[config.mk]
export PLATFORM = ihp-sg13g2
export DESIGN_NAME = uart_rx_fifo_flat
export DESIGN_NICKNAME = d
export VERILOG_FILES = /design/src/rtl/uart_pkg.sv /design/src/rtl/uart_rx_fifo_if.sv /design/src/rtl/uart_fifo_mem.sv /design/src/rtl/uart_rx_fifo.sv /design/src/flat_wrapper.sv
export SDC_FILE = /design/constraint.sdc
export NUM_CORES = 1
export LEC_CHECK = 0
export BUFFER_PORTS_ARGS = -buffer_cell sg13g2_buf_2
export CORE_MARGIN = 17
export CORE_UTILIZATION = 25
export DETAILED_ROUTE_END_ITERATION = 10
export GPL_ROUTABILITY_DRIVEN = 0
export GPL_TIMING_DRIVEN = 0
export PLACE_DENSITY = 0.41
export SLEW_MARGIN = 30
export SYNTH_ARGS = -nofsm -noshare
export SYNTH_HDL_FRONTEND = slang
export SYNTH_SLANG_ARGS = --single-unit
[constraint.sdc]
create_clock -name sys_clk -period 3.03 [get_ports sys_clk]
set_input_delay 0.4545 -clock sys_clk [delete_from_list [all_inputs] [get_ports sys_clk]]
set_output_delay 0.4545 -clock sys_clk [all_outputs]
set_load 0.005 [all_outputs]
[src/rtl/uart_pkg.sv]
// uart_pkg: shared FSM encodings, byte width and default sizing for the uart byte FIFO.
package uart_pkg;
    localparam int BYTE_W              = 8;
    localparam int DEF_DEPTH_LOG2      = 4;
    localparam int DEF_TX_ACK_TIMEOUT  = 64;
    typedef enum logic {R_IDLE, R_ACK} rx_state_t;
    typedef enum logic [1:0] {T_IDLE, T_REQ, T_RETRY, T_BUSY} tx_state_t;
endpackage

[src/rtl/uart_rx_fifo_if.sv]
// uart_rx_fifo_if: rx drain and tx replay handshake between the uart core (master) and the byte FIFO (slave).
interface uart_rx_fifo_if;
    import uart_pkg::*;
    logic [BYTE_W-1:0] rx_data;
    logic              rx_ready;
    logic              rx_ready_clear;
    logic [BYTE_W-1:0] tx_data;
    logic              tx_en;
    logic              tx_busy;
    modport master (output rx_data, rx_ready, tx_busy, input rx_ready_clear, tx_data, tx_en);
    modport slave  (input rx_data, rx_ready, tx_busy, output rx_ready_clear, tx_data, tx_en);
endinterface

[src/rtl/uart_fifo_mem.sv]
// uart_fifo_mem: byte register array, synchronous write, combinational read.
module uart_fifo_mem
    import uart_pkg::*;
#(
    parameter int DEPTH_LOG2 = DEF_DEPTH_LOG2
) (
    input  logic                  sys_clk,
    input  logic                  we,
    input  logic [DEPTH_LOG2-1:0] waddr,
    input  logic [DEPTH_LOG2-1:0] raddr,
    input  logic [BYTE_W-1:0]     wdata,
    output logic [BYTE_W-1:0]     rdata
);
    logic [BYTE_W-1:0] mem [1<<DEPTH_LOG2];
    always_ff @(posedge sys_clk)
        if (we) mem[waddr] <= wdata;
    assign rdata = mem[raddr];
endmodule

[src/rtl/uart_rx_fifo.sv]
// uart_rx_fifo: byte FIFO draining uart rx and replaying to uart tx with ack timeout and retry.
// Optional UART_FIFO_DROP_CNT_EN adds a saturating drop_cnt output.
module uart_rx_fifo
    import uart_pkg::*;
#(
    parameter int DEPTH_LOG2     = DEF_DEPTH_LOG2,
    parameter int TX_ACK_TIMEOUT = DEF_TX_ACK_TIMEOUT
) (
    input  logic                sys_clk,
    input  logic                rst_n,
    uart_rx_fifo_if.slave       uart,
    output logic [DEPTH_LOG2:0] level,
    output logic                full,
    output logic                empty,
`ifdef UART_FIFO_DROP_CNT_EN
    output logic [7:0]          drop_cnt,
`endif
    output logic                overflow
);
    localparam int LW = DEPTH_LOG2 + 1;
    localparam int TW = $clog2(TX_ACK_TIMEOUT);
    rx_state_t               rx_state, rx_next;
    tx_state_t               tx_state, tx_next;
    logic [DEPTH_LOG2-1:0]   wr_ptr, rd_ptr;
    logic [BYTE_W-1:0]       head, tx_data_n;
    logic [TW-1:0]           timer, timer_n;
    logic                    capture, wr, pop, tx_en_n;

    assign uart.rx_ready_clear = rx_state == R_ACK;
    assign capture = rx_state == R_IDLE && uart.rx_ready && !uart.rx_ready_clear;
    assign pop     = tx_state == T_IDLE && !empty && !uart.tx_busy;
    // a pop on the same edge frees the head slot, so a full FIFO still accepts the byte
    assign wr      = capture && (!full || pop);
    assign full    = level == LW'(1 << DEPTH_LOG2);
    assign empty   = level == '0;

    uart_fifo_mem #(.DEPTH_LOG2(DEPTH_LOG2)) u_mem (
        .sys_clk(sys_clk), .we(wr), .waddr(wr_ptr), .raddr(rd_ptr), .wdata(uart.rx_data), .rdata(head)
    );

    always_comb begin
        rx_next = capture ? R_ACK : (rx_state == R_ACK && !uart.rx_ready) ? R_IDLE : rx_state;
    end

    always_comb begin
        tx_next   = tx_state;
        tx_en_n   = uart.tx_en;
        tx_data_n = uart.tx_data;
        timer_n   = timer;
        case (tx_state)
            T_IDLE:  if (pop) begin
                         tx_next   = T_REQ;
                         tx_en_n   = 1'b1;
                         tx_data_n = head;
                         timer_n   = '0;
                     end
            T_REQ:   if (uart.tx_busy) begin
                         tx_next = T_BUSY;
                         tx_en_n = 1'b0;
                     end else if (timer == TW'(TX_ACK_TIMEOUT - 1)) begin
                         tx_next = T_RETRY;
                         tx_en_n = 1'b0;
                     end else timer_n = timer + 1'b1;
            T_RETRY: begin
                         tx_next = T_REQ;
                         tx_en_n = 1'b1;
                         timer_n = '0;
                     end
            T_BUSY:  if (!uart.tx_busy) tx_next = T_IDLE;
            default: tx_next = T_IDLE;
        endcase
    end

    always_ff @(posedge sys_clk or negedge rst_n)
        if (!rst_n) begin
            rx_state     <= R_IDLE;
            tx_state     <= T_IDLE;
            uart.tx_en   <= 1'b0;
            uart.tx_data <= '0;
            timer        <= '0;
            wr_ptr       <= '0;
            rd_ptr       <= '0;
            level        <= '0;
            overflow     <= 1'b0;
        end else begin
            rx_state     <= rx_next;
            tx_state     <= tx_next;
            uart.tx_en   <= tx_en_n;
            uart.tx_data <= tx_data_n;
            timer        <= timer_n;
            if (wr) wr_ptr <= wr_ptr + 1'b1;
            if (pop) rd_ptr <= rd_ptr + 1'b1;
            level        <= level + {{DEPTH_LOG2{1'b0}}, wr} - {{DEPTH_LOG2{1'b0}}, pop};
            overflow     <= overflow | (capture && !wr);
        end

`ifdef UART_FIFO_DROP_CNT_EN
    always_ff @(posedge sys_clk or negedge rst_n)
        if (!rst_n) drop_cnt <= '0;
        else if (capture && !wr && drop_cnt != 8'hFF) drop_cnt <= drop_cnt + 1'b1;
`endif
endmodule

[src/flat_wrapper.sv]
// flat-port wrapper written by rule: the top's interface ports become plain ports
module uart_rx_fifo_flat import uart_pkg::*;
#(
    parameter int DEPTH_LOG2     = DEF_DEPTH_LOG2,
    parameter int TX_ACK_TIMEOUT = DEF_TX_ACK_TIMEOUT
)
  (sys_clk, rst_n, level, full, empty, overflow, uart_rx_data, uart_rx_ready, uart_tx_busy, uart_rx_ready_clear, uart_tx_data, uart_tx_en);
  uart_rx_fifo_if uart_i ();
  input  logic sys_clk;
  input  logic rst_n;
  output logic [DEPTH_LOG2:0] level;
  output logic full;
  output logic empty;
  output logic overflow;
  input wire logic [$bits(uart_i.rx_data)-1:0] uart_rx_data;
  input wire logic [$bits(uart_i.rx_ready)-1:0] uart_rx_ready;
  input wire logic [$bits(uart_i.tx_busy)-1:0] uart_tx_busy;
  output wire logic [$bits(uart_i.rx_ready_clear)-1:0] uart_rx_ready_clear;
  output wire logic [$bits(uart_i.tx_data)-1:0] uart_tx_data;
  output wire logic [$bits(uart_i.tx_en)-1:0] uart_tx_en;
  assign uart_i.rx_data = uart_rx_data;
  assign uart_i.rx_ready = uart_rx_ready;
  assign uart_i.tx_busy = uart_tx_busy;
  assign uart_rx_ready_clear = uart_i.rx_ready_clear;
  assign uart_tx_data = uart_i.tx_data;
  assign uart_tx_en = uart_i.tx_en;
  uart_rx_fifo #(.DEPTH_LOG2(DEPTH_LOG2), .TX_ACK_TIMEOUT(TX_ACK_TIMEOUT)) u_core (.sys_clk(sys_clk), .rst_n(rst_n), .uart(uart_i), .level(level), .full(full), .empty(empty), .overflow(overflow));
endmodule
==> flow_summary.json, run 1 <==
{
  "grt_busiest_layer": "Metal2",
  "placed_area_mm2": 0.0151,
  "setup_viol": 0,
  "synthDistinctLibCells": 32,
  "p_total_mw": 8.81,
  "period_share": 0.921,
  "slew_violations": 0,
  "failed_checks": "max-fanout violations",
  "p_leak_nw": 2440,
  "layout_commonest_cell": "dfrbpq_1",
  "peakVddDrop_uv": 3240,
  "viasPerCell": 5.95,
  "ant_nets": 0,
  "gr-usage-all-layers": 0.0545,
  "run_status": "finished, violations left",
  "die_h_um": 268,
  "critPathArrivalTime_ps": 3040,
  "layout.nets": 793,
  "crit_start": "u_core.rd_ptr[0]",
  "design_area_mm2": 0.0166,
  "taps": 0,
  "path_cells": "buf_2 > buf_1 > buf_4 > buf_1 > buf_4 > buf_1 > mux4_1 > o21ai_1 > a21oi_1 > a21o_1",
  "grt_pass1_vias": 5083,
  "cts_root_buffer": "buf_8",
  "worst_clock_skew_ps": 10.4,
  "synth_top_area_cell": "dfrbpq_1",
  "cap_violations": 0,
  "drt-pass1-iter-count": 4,
  "layout_min_cycle_time_ps": 2790,
  "cp_common_cell": "buf_1",
  "metal3_usage": 0.0880,
  "cp_slowest_stage_delay_ps": 450,
  "worstSetupPathType": "reg -> reg",
  "dieArea_mm2": 0.0721,
  "cts_tree": "done",
  "wirelength_mm": 28.9,
  "port_buffers": 20,
  "core_area_mm2": 0.0539,
  "grt_util_metal2": 0.135,
  "r2r_start": "u_core.rd_ptr[0]",
  "grt_max_degree": 17,
  "cts_setup_buffers": 0,
  "diodes": 0,
  "ys_warn_count": 1,
  "drt-initial-drc-count": 194,
  "antenna_found_initial": 0,
  "grt_pass1_wl_mm": 42.5,
  "synth_area_mm2": 0.0137,
  "ys_ff_latch": 160,
  "netlist_instances": 551,
  "syn_avg_cell_area_um2": 24.9,
  "hpwl_mm": 20.7,
  "final_layout_size_suffix_gt1_frac": 0.130,
  "dieWidth_um": 268,
  "drcViolationCount": 0,
  "hold_path_class": "in -> reg",
  "crit_path_start_kind": "flop",
  "clock.fmax_ghz": 0.358,
  "cp.required_ps": 3280,
  "cpMaxStageDelayCell": "buf_1",
  "cts_buffers": 49,
  "initial_utilization": 0.255,
  "clk_path_buf_depth": 3,
  "clock_latency_ps": 370,
  "clock-sinks": 160,
  "setup_slack_ps": 239,
  "num_rows": 61,
  "endpoint_kind": "flop",
  "setup-tns-final_ps": 0,
  "vias": 4638,
  "post_cts_resized": 0,
  "rsz0062_at_grt": "no",
  "worst_slew_pin_slew_ps": 547,
  "yosysSeqAreaShare": 0.570,
  "slew_headroom": 0.782,
  "powerDensity_mw_per_mm2": 531,
  "cp_max_fo": 8,
  "min_from": "uart_rx_ready",
  "drv_fanout": 1,
  "io_pins": 30,
  "final_cell_mix": "dfrbpq_1, mux2_1, tiehi, buf_1, buf_8",
  "hold_viol": 0,
  "postCtsHoldBufs": 0,
  "ctsHtreeMaxLevel": 5,
  "wire_per_inst_um": 37.1,
  "gr-total-overflow": 0,
  "dp_slack_ps": 190,
  "grt_util_metal4": 0,
  "path_clk_slew_ps": 30,
  "synth_top_area_frac": 0.570,
  "syn_to_final_growth_pct": 20.7,
  "synth_area_leaders": "dfrbpq_1, mux2_1, mux4_1"
}
==> metrics by stage <==
stage          utilization  hold WS [ps]  cells
5_1_grt              0.308           212    779
3_3_place_gp         0.275           276    698
4_1_cts              0.308           208    779
6_report             0.308           247    779
3_5_place_dp         0.280           278    730
2_1_floorplan            -           270    678
==> logic make-up after synthesis <==
logic type | after synthesis | share of synthesized area
multiplexers | 168 | 0.268
flip-flops | 160 | 0.570
AND/OR/NAND/NOR | 86 | 0.0565
buffers and inverters | 67 | 0.0512
AO/OA/AOI/OAI | 57 | 0.0406
XOR/XNOR | 12 | 0.0127
other | 1 | 0.000528
==> sequential cells by signal, summed over array words and instances (netlist names) <==
register	count
u_core.level	5
u_core.overflow	1
u_core.rd_ptr	4
u_core.timer	6
u_core.tx_state	2
u_core.u_mem.mem	128
u_core.uart.rx_ready_clear	1
u_core.uart.tx_data	8
u_core.uart.tx_en	1
u_core.wr_ptr	4
==> Yosys cell counts <==
| library cell | number |
|---|---|
| or2_1 | 3 |
| mux2_1 | 136 |
| and4_2 | 1 |
| and4_1 | 2 |
| xnor2_1 | 10 |
| a22oi_1 | 2 |
| nor3_1 | 4 |
| a21oi_1 | 11 |
| a221oi_1 | 1 |
| nand3_1 | 13 |
| tiehi | 1 |
| nor4_1 | 1 |
| or4_1 | 1 |
| inv_1 | 5 |
| or3_1 | 1 |
| buf_4 | 21 |
| buf_1 | 32 |
| and2_1 | 4 |
| mux4_1 | 32 |
| nand4_1 | 2 |
| nor2_1 | 7 |
| dfrbpq_1 | 160 |
| nor2b_1 | 7 |
| o21ai_1 | 34 |
| xor2_1 | 2 |
| nor4_2 | 1 |
| buf_2 | 5 |
| buf_8 | 4 |
| a21o_1 | 9 |
| nand2b_1 | 13 |
| nand2_1 | 24 |
| nand3b_1 | 2 |
==> per-layer routing <==
layer   routed length, um  part of all wire
Metal5                  0                 0
Metal3              12900              0.45
Metal2              15800              0.55
Metal4                266            0.0092
==> area by class of cell <==
class	instances	area (um^2)
Buffer	62	677
Inverter	5	27.2
Sequential cell	160	7840
Timing Repair Buffer	52	414
Fill cell	3458	37300
Multi-Input combinational cell	323	5200
Clock buffer	49	1500
Tie cell	128	929
==> critical path: cells and delay by family, from the launching register on <==
| kind | cells | cell delay, ps |
|---|---|---|
| mux | 1 | 340 |
| flops | 1 | 170 |
| buf+inv | 6 | 1780 |
| compound gates | 3 | 380 |
==> where the power goes <==
group / switching [mW] / internal (mW)
logic: 0.889 / 1.24
registers: 0.307 / 4.09
clock network: 0.710 / 1.56
==> path summary, 6_finish.rpt <==
kind	to	slack, ps	cells after the start
min in group asynchronous	u_core.tx_state[0]	560	2
max	u_core.uart.tx_data[3]	240	10
max in group asynchronous	u_core.wr_ptr[1]	2160	3
min	u_core.uart.rx_ready_clear	250	2
max reg2reg	u_core.uart.tx_data[3]	240	10
min reg2reg	u_core.uart.tx_data[5]	280	2
Power figures use the tool's default switching activity.
==> inputs of run 2 (changes only) <==
--- a/config.mk
+++ b/config.mk
@@ -7,11 +7,11 @@
 export LEC_CHECK = 0
 export BUFFER_PORTS_ARGS = -buffer_cell sg13g2_buf_2
 export CORE_MARGIN = 17
-export CORE_UTILIZATION = 25
+export CORE_UTILIZATION = 27
 export DETAILED_ROUTE_END_ITERATION = 10
 export GPL_ROUTABILITY_DRIVEN = 0
 export GPL_TIMING_DRIVEN = 0
-export PLACE_DENSITY = 0.41
+export PLACE_DENSITY = 0.43
 export SLEW_MARGIN = 30
 export SYNTH_ARGS = -nofsm -noshare
 export SYNTH_HDL_FRONTEND = slang
==> flow_summary.json, run 2 (same netlist as run 1, synthesis figures left out) <==
{
  "wirelength_mm": 28.7,
  "instances_no_fill": 779,
  "viasPerCell": 5.98,
  "final_cell_mix": "dfrbpq_1, mux2_1, tiehi, buf_1, buf_8",
  "core_area_mm2": 0.0502,
  "largest_register": "u_core.u_mem.mem",
  "grt_max_degree": 17,
  "rsz0062_at_grt": "no",
  "gr-total-overflow": 0,
  "p_leak_nw": 2220,
  "nFillCells": 3141,
  "power.switching_mw": 1.90,
  "critPathBufInv": 6,
  "cp_slowest_stage_delay_ps": 400,
  "ant_nets": 0,
  "post_cts_resized": 0,
  "layout_min_cycle_time_ps": 2750,
  "cpMaxStageDelayCell": "buf_1",
  "antenna_found_initial": 0,
  "critPathArrivalTime_ps": 3000,
  "slew_violations": 0,
  "clock-sinks": 160,
  "postCtsHoldBufs": 0,
  "grt_pass1_vias": 5038,
  "power.internal_mw": 6.90,
  "dieArea_mm2": 0.0674,
  "cp.required_ps": 3280,
  "cts_root_buffer": "buf_8",
  "crit_path_start_kind": "flop",
  "port_buffers": 20,
  "cts_setup_buffers": 0,
  "setup_viol": 0,
  "vias": 4657,
  "largest_register_ffs": 128,
  "worstSetupPathType": "reg -> reg",
  "clk_path_buf_depth": 3,
  "diodes": 0,
  "final_layout_size_suffix_gt1_frac": 0.130,
  "path_cells": "buf_2 > buf_1 > buf_4 > buf_1 > buf_4 > buf_1 > mux4_1 > o21ai_1 > a21oi_1 > a21o_1",
  "gr-usage-all-layers": 0.0573,
  "p_sw_frac": 0.215,
  "register_area_mm2": 0.00784,
  "grt_pass1_wl_mm": 41.5,
  "initial_utilization": 0.274,
  "p_comb_frac": 0.241,
  "die_h_um": 260,
  "drt-pass1-iter-count": 4,
  "cap_violations": 0,
  "cp_max_fo": 8,
  "num_rows": 59,
  "dieWidth_um": 260,
  "cts_tree": "done",
  "path_clk_slew_ps": 30,
  "worst_slew_pin_slew_ps": 482,
  "wire_per_inst_um": 36.9,
  "period_share": 0.908,
  "worst_clock_skew_ps": 3.02,
  "holdWs_ps": 247,
  "dp_cells": 730,
  "clock_latency_ps": 370,
  "drt-initial-drc-count": 205,
  "slew_headroom": 0.808,
  "io_pins": 30,
  "clock.fmax_ghz": 0.363,
  "cts_buffers": 49,
  "seq_power_share": 0.500,
  "syn_to_final_growth_pct": 20.7,
  "endpoint_kind": "flop",
  "layout.nets": 793,
  "peakVddDrop_uv": 3480,
  "path_delay_family": "buffers and inverters",
  "powerDensity_mw_per_mm2": 530,
  "ctsHtreeMaxLevel": 5,
  "multi_input_area_mm2": 0.00520,
  "rrSetupSlack_ps": 280,
  "reg_top3": "u_core.u_mem.mem (128), u_core.uart.tx_data (8), u_core.timer (6)",
  "drv_fanout": 1,
  "cp_common_cell": "buf_1",
  "hold_path_class": "in -> reg",
  "layout_commonest_cell": "dfrbpq_1",
  "p_clk_frac": 0.259,
  "taps": 0,
  "hpwl_mm": 20.3,
  "run_status": "finished, violations left",
  "failed_checks": "max-fanout violations",
  "drcViolationCount": 0,
  "setup-tns-final_ps": 0,
  "hold_viol": 0
}
[run 2: path summary, 6_finish.rpt]
check	start	endpoint	cells past startpoint
worst max register to register	u_core.rd_ptr[0]	u_core.uart.tx_data[4]	10
worst min register to register	u_core.overflow	u_core.overflow	1
max in group asynchronous	rst_n	u_core.timer[1]	3
worst max-delay path	u_core.rd_ptr[0]	u_core.uart.tx_data[4]	10
worst min-delay path	uart_rx_ready	u_core.uart.rx_ready_clear	2
min in group asynchronous	rst_n	u_core.timer[4]	1
[run 2: cell type report]
cell class / count / area share
multi-input cells: 323 / 0.313
inverters: 5 / 0.00164
tie cells: 128 / 0.0560
repair buffers: 52 / 0.0249
flip-flops and latches: 160 / 0.473
clock buffers: 49 / 0.0907
plain buffers: 62 / 0.0408
[run 2: through the flow]
| stage | area [um^2] | worst slack, ps | power, mW | utilization |
|---|---|---|---|---|
| finish | 16600 | 278 | 8.80 | 0.330 |
| detailed placement | 15100 | 222 | 6.56 | 0.300 |
| global route | 16600 | 56.4 | 9.18 | 0.330 |
| global placement | 14800 | 1230 | 6.44 | 0.296 |
| floorplan | 14700 | 1440 | 5.90 | - |
| CTS | 16600 | 222 | 8.86 | 0.330 |
[run 2: power by group through the flow]
| stage | combinational [mW] | sequential [mW] | clock [mW] |
|---|---|---|---|
| 2_1_floorplan | 1.59 | 4.32 | 0 |
| 3_3_place_gp | 2.04 | 4.40 | 0 |
| 3_5_place_dp | 2.13 | 4.43 | 0 |
| 4_1_cts | 2.15 | 4.41 | 2.30 |
| 5_1_grt | 2.31 | 4.47 | 2.41 |
| 6_report | 2.12 | 4.40 | 2.28 |
[run 2: metal layers]
layer   GRT usage  vias to the layer above  wire [um]
Metal1          -                     2469          -
Metal2      0.134                     2134      14900
Metal3     0.0985                       54      13500
Metal4  0.0000637                        0        356
Metal5          0                        -          0
==> inputs of run 3 (changes only) <==
--- a/config.mk
+++ b/config.mk
@@ -11,6 +11,7 @@
 export DETAILED_ROUTE_END_ITERATION = 10
 export GPL_ROUTABILITY_DRIVEN = 0
 export GPL_TIMING_DRIVEN = 0
+export MAX_ROUTING_LAYER = Metal4
 export PLACE_DENSITY = 0.43
 export SLEW_MARGIN = 30
 export SYNTH_ARGS = -nofsm -noshare
==> flow_summary.json, run 3 (same netlist as run 1, synthesis figures left out) <==
{
  "gr-total-overflow": 0,
  "initial_utilization": 0.274,
  "wire_per_inst_um": 36.8,
  "p_clk_frac": 0.259,
  "antenna_found_initial": 0,
  "layout.nets": 793,
  "slew_violations": 0,
  "port_buffers": 20,
  "dieArea_mm2": 0.0674,
  "clock-sinks": 160,
  "cp.required_ps": 3280,
  "layout_min_cycle_time_ps": 2760,
  "period_share": 0.912,
  "dieWidth_um": 260,
  "peakVddDrop_uv": 3470,
  "diodes": 0,
  "postCtsHoldBufs": 0,
  "drcViolationCount": 0,
  "p_sw_frac": 0.216,
  "holdWs_ps": 249,
  "post_cts_resized": 0,
  "final_layout_size_suffix_gt1_frac": 0.130,
  "drt-pass1-iter-count": 4,
  "critPathArrivalTime_ps": 3010,
  "hpwl_mm": 20.3,
  "placed_area_mm2": 0.0151,
  "drt-initial-drc-count": 186,
  "drv_fanout": 1,
  "io_pins": 30,
  "hold_viol": 0,
  "clk_path_buf_depth": 3,
  "cts_root_buffer": "buf_8",
  "clock.fmax_ghz": 0.362,
  "power.switching_mw": 1.90,
  "seq_power_share": 0.500,
  "design_area_mm2": 0.0166,
  "rsz0062_at_grt": "no",
  "slew_headroom": 0.807,
  "worst_slew_pin_slew_ps": 484,
  "worst_clock_skew_ps": 3.32,
  "syn_to_final_growth_pct": 20.7,
  "num_rows": 59,
  "setup_viol": 0,
  "grt_pass1_wl_mm": 41.5,
  "grt_max_degree": 17,
  "run_status": "finished, violations left",
  "ctsHtreeMaxLevel": 5,
  "endpoint_kind": "flop",
  "cp_common_cell": "buf_1",
  "path_clk_slew_ps": 30,
  "gr-usage-all-layers": 0.0793,
  "cp_max_fo": 8,
  "largest_register_ffs": 128,
  "clock_latency_ps": 370,
  "cpMaxStageDelayCell": "buf_1",
  "cap_violations": 0,
  "grt_pass1_vias": 5068,
  "cp_slowest_stage_delay_ps": 400,
  "crit_path_start_kind": "flop",
  "worstSetupPathType": "reg -> reg",
  "layout_commonest_cell": "dfrbpq_1",
  "viasPerCell": 5.98,
  "largest_register": "u_core.u_mem.mem",
  "path_cells": "buf_2 > buf_1 > buf_4 > buf_1 > buf_4 > buf_1 > mux4_1 > o21ai_1 > a21oi_1 > a21o_1",
  "power.internal_mw": 6.90,
  "ant_nets": 0,
  "vias": 4655,
  "wirelength_mm": 28.7,
  "setup-tns-final_ps": 0,
  "cts_buffers": 49,
  "cts_setup_buffers": 0,
  "p_comb_frac": 0.241,
  "cts_tree": "done",
  "reg_top3": "u_core.u_mem.mem (128), u_core.uart.tx_data (8), u_core.timer (6)",
  "core_area_mm2": 0.0502,
  "final_cell_mix": "dfrbpq_1, mux2_1, tiehi, buf_1, buf_8",
  "powerDensity_mw_per_mm2": 531,
  "p_leak_nw": 2220,
  "die_h_um": 260,
  "hold_path_class": "in -> reg",
  "failed_checks": "max-fanout violations",
  "taps": 0
}
==> run 3: cell counts in the layout (fill, tap and decap cells not counted) <==
No cell type changed its count.
==> run 3: final cells by class <==
cell class,instances,area [um^2]
Fill cell,3141,33600
Clock buffer,49,1500
Tie cell,128,929
Inverter,5,27.2
Timing Repair Buffer,52,414
Sequential cell,160,7840
Multi-Input combinational cell,323,5200
Buffer,62,677
==> run 3: final timing paths <==
kind / startpoint / endpoint / slack, ps / depth (start not counted)
setup / recovery: u_core.rd_ptr[0] / u_core.uart.tx_data[4] / 270 / 10
hold / removal: uart_rx_ready / u_core.uart.rx_ready_clear / 250 / 2
setup reg to reg: u_core.rd_ptr[0] / u_core.uart.tx_data[4] / 270 / 10
hold reg to reg: u_core.overflow / u_core.overflow / 280 / 1
max in group asynchronous: rst_n / u_core.timer[1] / 2110 / 3
min in group asynchronous: rst_n / u_core.timer[4] / 290 / 1
==> run 3: layer usage <==
| metal | routed length (um) | vias to the layer above | GRT usage |
|---|---|---|---|
| Metal5 | 0 | - | - |
| Metal4 | 273 | 0 | 0.0000637 |
| Metal1 | - | 2474 | - |
| Metal3 | 13500 | 66 | 0.0985 |
| Metal2 | 14900 | 2115 | 0.134 |
==> run 3: worst max-delay path, delay by kind of cell (launching register included) <==
kind                   cells  cell delay (ps)
AO/OA/AOI/OAI              3              350
multiplexers               1              350
buffers and inverters      6             1770
flip-flops                 1              170
==> run 3: through the flow <==
stage	utilization	setup slack (ps)	std cells	power (mW)
after global placement	0.296	1230	698	6.44
after global routing	0.330	66.5	779	9.18
after CTS	0.330	222	779	8.86
after detailed placement	0.300	222	730	6.56
final	0.330	268	779	8.80
after floorplan	-	1440	678	5.90
==> run 3: power by group through the flow <==
stage | clock network [mW] | logic [mW] | registers (mW)
finish | 2.28 | 2.12 | 4.40
detailed placement | 0 | 2.13 | 4.43
floorplan | 0 | 1.59 | 4.32
global route | 2.41 | 2.31 | 4.47
CTS | 2.30 | 2.15 | 4.41
global placement | 0 | 2.04 | 4.40
